$ cat src/rtl/audio_interp_upsampler_if.sv
// Sample handshake and modulator-side bus of the audio upsampler.
//   data_i      : signed PCM sample from the audio-rate source
//   valid_i     : data_i is valid
//   ready_o     : upsampler can accept a sample
//   data_o      : offset-binary word to the delta-sigma modulator, every clock
//   underflow_o : one-cycle pulse when a frame starts without a new sample
// The master modport is the source/observer side; the slave modport is the
// upsampler itself.
interface audio_interp_upsampler_if #(
  parameter int unsigned BITWIDTH = 16
);
  logic [BITWIDTH-1:0] data_i;
  logic                valid_i;
  logic                ready_o;
  logic [BITWIDTH-1:0] data_o;
  logic                underflow_o;

  modport master (
    output data_i,
    output valid_i,
    input  ready_o,
    input  data_o,
    input  underflow_o
  );

  modport slave (
    input  data_i,
    input  valid_i,
    output ready_o,
    output data_o,
    output underflow_o
  );
endinterface

$ cat src/rtl/audio_interp_upsampler.sv
// Upsampling front end of the audio DAC path.
// Accepts signed PCM samples at the audio rate and produces one offset-binary
// word per modulator clock, 2^OSR_LOG2 output cycles per input sample.
//
// Build option:
//   AUDIO_INTERP_LINEAR_EN defined   : linear interpolation between samples.
//   AUDIO_INTERP_LINEAR_EN undefined : zero-order hold of the current sample.
//
// Parameters:
//   BITWIDTH : sample width, input and output (default 16)
//   OSR_LOG2 : log2 of the oversampling ratio, legal range 1..8 (default 5)
//
// Ports:
//   clk_i   : modulator clock, rising edge
//   n_rst_i : asynchronous active-low reset
//   bus     : slave side of audio_interp_upsampler_if
//             (data_i/valid_i/ready_o handshake, data_o, underflow_o)
module audio_interp_upsampler #(
  parameter int unsigned BITWIDTH = 16,
  parameter int unsigned OSR_LOG2 = 5
) (
  input  logic                      clk_i,
  input  logic                      n_rst_i,
  audio_interp_upsampler_if.slave   bus
);

  // Accumulator holds a*N + j*(b-a): sample width, OSR_LOG2 fraction, one guard bit.
  localparam int unsigned AW = BITWIDTH + OSR_LOG2 + 1;
  // Endpoint difference needs one extra bit so a full-scale step cannot wrap.
  localparam int unsigned DW = BITWIDTH + 1;

  logic [OSR_LOG2-1:0]        cnt;
  logic                       full;
  logic [BITWIDTH-1:0]        sample_buf;
  logic signed [BITWIDTH-1:0] b_q;
  logic                       underflow_q;
  logic [BITWIDTH-1:0]        data_q;

  logic                       boundary_c;
  logic                       accept_c;
  logic signed [BITWIDTH-1:0] y_c;

  // Last phase of the frame; the next edge starts a new frame.
  assign boundary_c = &cnt;
  assign accept_c   = bus.valid_i && !full;

  assign bus.ready_o     = !full;
  assign bus.underflow_o = underflow_q;
  assign bus.data_o      = data_q;

  // Phase counter, one-entry input buffer, end point and underflow flag.
  always_ff @(posedge clk_i or negedge n_rst_i) begin
    if (!n_rst_i) begin
      cnt         <= '0;
      full        <= 1'b0;
      sample_buf  <= '0;
      b_q         <= '0;
      underflow_q <= 1'b0;
    end else begin
      underflow_q <= boundary_c && !full;

      if (boundary_c) begin
        cnt <= '0;
        if (full) begin
          b_q <= $signed(sample_buf);
        end
      end else begin
        cnt <= cnt + OSR_LOG2'(1);
      end

      if (accept_c) begin
        sample_buf <= bus.data_i;
      end

      // A sample accepted on an underflowing boundary stays buffered until
      // the following boundary; ready_o keeps a second one out meanwhile.
      if (boundary_c && full) begin
        full <= 1'b0;
      end else if (accept_c) begin
        full <= 1'b1;
      end
    end
  end

`ifdef AUDIO_INTERP_LINEAR_EN
  logic signed [BITWIDTH-1:0] a_q;
  logic signed [AW-1:0]       acc_q;
  logic signed [DW-1:0]       diff_c;
  logic signed [AW-1:0]       acc_shr_c;
  logic                       unused_acc_hi_c;

  assign diff_c = {b_q[BITWIDTH-1], b_q} - {a_q[BITWIDTH-1], a_q};

  // Start point and accumulator; at a boundary the old end point becomes
  // the new start point and the accumulator restarts at a*N.
  always_ff @(posedge clk_i or negedge n_rst_i) begin
    if (!n_rst_i) begin
      a_q   <= '0;
      acc_q <= '0;
    end else if (boundary_c) begin
      a_q   <= b_q;
      acc_q <= {b_q[BITWIDTH-1], b_q, {OSR_LOG2{1'b0}}};
    end else begin
      acc_q <= acc_q + {{OSR_LOG2{diff_c[DW-1]}}, diff_c};
    end
  end

  // Arithmetic shift floors toward -inf; the result lies between a and b,
  // so the upper bits are pure sign extension.
  assign acc_shr_c       = acc_q >>> OSR_LOG2;
  assign y_c             = acc_shr_c[BITWIDTH-1:0];
  assign unused_acc_hi_c = ^acc_shr_c[AW-1:BITWIDTH];
`else
  assign y_c = b_q;
`endif

  // Signed to offset-binary: invert the MSB; reset to mid-scale.
  always_ff @(posedge clk_i or negedge n_rst_i) begin
    if (!n_rst_i) begin
      data_q <= {1'b1, {(BITWIDTH-1){1'b0}}};
    end else begin
      data_q <= {~y_c[BITWIDTH-1], y_c[BITWIDTH-2:0]};
    end
  end

endmodule
$ cat src/flat_wrapper.sv
// flat-port wrapper written by rule: the top's interface ports become plain ports
module audio_interp_upsampler_flat 
#(
  parameter int unsigned BITWIDTH = 16,
  parameter int unsigned OSR_LOG2 = 5
)
  (clk_i, n_rst_i, bus_data_i, bus_valid_i, bus_ready_o, bus_data_o, bus_underflow_o);
  audio_interp_upsampler_if #(.BITWIDTH(BITWIDTH)) bus_i ();
  input  logic clk_i;
  input  logic n_rst_i;
  input wire logic [$bits(bus_i.data_i)-1:0] bus_data_i;
  input wire logic [$bits(bus_i.valid_i)-1:0] bus_valid_i;
  output wire logic [$bits(bus_i.ready_o)-1:0] bus_ready_o;
  output wire logic [$bits(bus_i.data_o)-1:0] bus_data_o;
  output wire logic [$bits(bus_i.underflow_o)-1:0] bus_underflow_o;
  assign bus_i.data_i = bus_data_i;
  assign bus_i.valid_i = bus_valid_i;
  assign bus_ready_o = bus_i.ready_o;
  assign bus_data_o = bus_i.data_o;
  assign bus_underflow_o = bus_i.underflow_o;
  audio_interp_upsampler #(.BITWIDTH(BITWIDTH), .OSR_LOG2(OSR_LOG2)) u_core (.clk_i(clk_i), .n_rst_i(n_rst_i), .bus(bus_i));
endmodule
$ cat config.mk
export PLATFORM = ihp-sg13g2
export DESIGN_NAME = audio_interp_upsampler_flat
export DESIGN_NICKNAME = d
export VERILOG_FILES = /design/src/rtl/audio_interp_upsampler_if.sv /design/src/rtl/audio_interp_upsampler.sv /design/src/flat_wrapper.sv
export SDC_FILE = /design/constraint.sdc
export NUM_CORES = 1
export LEC_CHECK = 0
export BUFFER_PORTS_ARGS = -buffer_cell sg13g2_buf_4
export CORE_MARGIN = 25
export CORE_UTILIZATION = 55
export DETAILED_ROUTE_END_ITERATION = 16
export PLACE_DENSITY = 0.82
export SETUP_SLACK_MARGIN = 0.02
export SLEW_MARGIN = 20
export SYNTH_ARGS = -nofsm -noshare
export SYNTH_HDL_FRONTEND = slang
export SYNTH_SLANG_ARGS = --single-unit
$ cat constraint.sdc
create_clock -name clk_i -period 1.6 [get_ports clk_i]
set_input_delay 0.16 -clock clk_i [delete_from_list [all_inputs] [get_ports clk_i]]
set_output_delay 0.16 -clock clk_i [all_outputs]
set_load 0.01 [all_outputs]
# --- Word level (Yosys, flattened, before mapping) ---
# Cells that the tools add are included.
word_totals:
  ff_bits: 55
op_classes:
  add_sub_neg: 1
  mux: 3
  bitwise: 1
  n_reduce_logical: 7
op_table:
  columns: ["op", "n"]
  rows:
  - ["$reduce_and A6 Y1", 1]
  - ["$add A5 B1 Y5 const B", 1]
  - ["$mux W5", 1]
  - ["$reduce_and A5 Y1", 1]
  - ["$logic_and A1 B1 Y1", 3]
  - ["$mux W1", 2]
  - ["$reduce_bool A2 Y1", 1]
  - ["$logic_not A1 Y1", 1]
  - ["$not A1 Y1", 1]

# --- Longest topological paths before layout ---
logic_depth:
  depth_word: 4
  mapped_depth: 5
  mapped_depth_nobuf: 3

# --- Least setup slack after synthesis ---
# Ideal clock, no wire load.
synth_path:
  kind: "register -> register"
  start: "register u_core.cnt[1]"
  end: "register u_core.b_q[10]"
  setup_time_ps: 122
  t_arrival_ps: 826
  required_ps: 1478
  path_slack_ps: 652
  path_stages_with_launch: 6
  path_buffers: 2
  period_less_slack_ps: 948
  path_cell_list: "dfrbpq_1 > and4_1 > and3_1 > buf_8 > buf_16 > mux2_1"
synth_via:
  elab_chain_len: 1
synth_rtl:
  columns: ["item", "line_no", "rtl"]
  rows:
  - ["from (decl)", "audio_interp_upsampler.sv:32", "logic [OSR_LOG2-1:0] cnt;"]
  - ["from (signal assigned)", "audio_interp_upsampler.sv:68", "cnt <= cnt + OSR_LOG2'(1);"]
  - ["$reduce_and A6 Y1 (no line)", null, null]
  - ["to (signal assigned)", "audio_interp_upsampler.sv:65", "b_q <= $signed(sample_buf);"]
  - ["to (decl)", "audio_interp_upsampler.sv:35", "logic signed [BITWIDTH-1:0] b_q;"]
# No other way between the ends.
# A chain may end at the register's enable or synchronous reset.

# --- Worst setup path after layout ---
layout_path:
  start: "register u_core.cnt[0]"
  end: "register u_core.b_q[12]"
# The elaborated chain is that of the path after synthesis.

==> flow_summary.toml <==
[status]
outcome = "completed"

[sta]
rsz0062_at_grt = "no"
setup_ws_ps = 437
maxSlewViolCount = 0
hold_viol = 0
period_minus_slack_ps = 1160
max_freq_ghz = 0.860
fin_tns_setup_ps = 0
tightestPinTransition_ps = 217
skew_ps = 5.96
slew_headroom_pct = 91.3
drv_fanout = 0
finalCritPeriodShare_pct = 72.7
finalSetupViolCount = 0

[clocking]
h-tree-depth = 3
cts_sinks = 55
cts-root-buf = "buf_4"
clk_latency_ps = 230
numCtsBuffers = 9
cts_resized = 0
cts_setup_buffers = 0
ctsHoldBuffers = 0
cts_buffer_depth = 2
cts_tree = "built"
cts.clk_slew.worst_paths_ps = 50

[worst_setup_path]
cp-start-kind = "flop"
crit_path_end_kind = "flop"
worstPathRequired_ps = 1710
setup.worst_path.class = "reg -> reg"
path_max_fanout = 6
worstPathArrival_ps = 1280

[synthesis]
postSynthAreaPerCell_um2 = 33.4
synth-seq-cells = 55
synthFlopType = "dfrbpq_1"
synth_top_cell_by_area = "dfrbpq_1"
synthDistinctLibCells = 14
synth_warnings = 1
synth_area_leaders = "dfrbpq_1, mux2_1, buf_16"
ys_seq_area_share_pct = 76.8
synth_top_cell_area_share_pct = 76.8
syn_inst = 105
synth_fp_nets = 124
syn-cell-area_um2 = 3510

[placement]
numPortBuffers = 36
dp_hpwl_um = 3980
pre_cts_ws_ps = 456
gp_congestion = 0.490

[floorplanning]
dieHeight_um = 130
rows = 20
core_area_um2 = 5990
fp.dieArea_um2 = 16900
tap_cells = 0
initial_core_util_pct = 58.6
io_pins = 37
die_w_um = 130

[cells_and_area]
final_common_cell = "dfrbpq_1"
areaGrowthSynthToFinish_pct = 19.1
finalNetCount = 180
drive_above_1_share_pct = 29.4
multiInputGateArea_um2 = 715
nFillCells = 258
antenna_cells = 0
seqCellArea_um2 = 2690
layout_common_cells = "dfrbpq_1, buf_4, mux2_1, buf_1, inv_1"

[grt]
gr-total-overflow = 0
grt_pass1_vias = 1054
track_usage_pct = 4.27
antenna_found_initial = 0
grt_pass1_wl_um = 7750
grt_start_max_net_pins = 9

[hold_path]
hold_class = "in -> reg"

[drt]
wl_per_cell_um = 31.1
wirelength_um = 4980
vias = 932
vias_per_cell = 5.83
drtIter0Drc = 44
dr.pass1.iters = 4
drc = 0
ant_nets = 0

[pwr]
vdd_drop_max_mv = 2.14
power_density_nw_per_um2 = 610
leakage_nw = 144

[run]
max_cap_viol_count = 0
[flip-flops by register name, summed over array words and instances (netlist names)]
signal / cells
u_core.full: 1
u_core.cnt: 5
u_core.bus.data_o: 16
u_core.b_q: 16
u_core.sample_buf: 16
u_core.bus.underflow_o: 1
[layout make-up]
| cell class | instances | area share, % |
|---|---|---|
| repair buffers | 48 | 14.6 |
| clock buffers | 9 | 3.13 |
| flip-flops and latches | 55 | 64.5 |
| inverters | 4 | 0.521 |
| multi-input cells | 43 | 17.1 |
| clock inverters | 1 | 0.130 |
[power by group]
part           switching, mW  internal [mW]
clock                  0.263          0.209
sequential            0.0277           1.94
combinational         0.0391         0.0725
[logic make-up (layout without fill, tap and decap cells)]
group	count (synthesis)	in the layout	share of synthesized area, %
AO/OA/AOI/OAI	1	1	0.259
flip-flops	55	55	76.8
AND/OR/NAND/NOR	6	6	1.91
XOR/XNOR	4	4	1.65
multiplexers	32	32	16.5
buffers and inverters	7	62	2.84
[cells in the mapped netlist (2+ instances only)]
master / number
inv_1: 4
xor2_1: 2
dfrbpq_1: 55
and3_1: 2
xnor2_1: 2
mux2_1: 32
[per-layer routing]
metal	routed length, um	track usage [%]	share of wire (%)	up-vias
Metal2	2960	11.8	59	403
Metal1	-	-	-	519
Metal3	2000	5.92	40	10
Metal4	27	0	0.54	0
Metal5	0	0	0	-
[worst paths after layout]
path / from / endpoint / slack, ps / cells past startpoint
worst max-delay path: u_core.cnt[0] / u_core.b_q[12] / 440 / 4
worst min-delay path: bus_data_i[11] / u_core.sample_buf[11] / 120 / 2
worst max register to register: u_core.cnt[0] / u_core.b_q[12] / 440 / 4
worst min register to register: u_core.b_q[14] / u_core.bus.data_o[14] / 210 / 0
max in group asynchronous: n_rst_i / u_core.b_q[13] / 970 / 3
min in group asynchronous: n_rst_i / u_core.sample_buf[8] / 320 / 2
[through the flow]
step | cells | hold slack (ps) | power [mW] | utilization, % | cell area, um^2
final | 160 | 117 | 2.55 | 69.8 | 4180
after global routing | 160 | 94.9 | 2.62 | 69.8 | 4180
after CTS | 160 | 110 | 2.57 | 69.8 | 4180
after floorplan | 105 | 193 | 2.02 | - | 3510
after detailed placement | 150 | 201 | 2.10 | 67.5 | 4040
after global placement | 150 | 200 | 2.09 | 67.5 | 4040
[worst max-delay path, stage by stage (launching register included)]
cell and delay [ps]:
dfrbpq_1 240, and4_1 190, and3_1 220, buf_1 200, mux2_1 200
No activity file was read; power rests on OpenSTA's default activity.
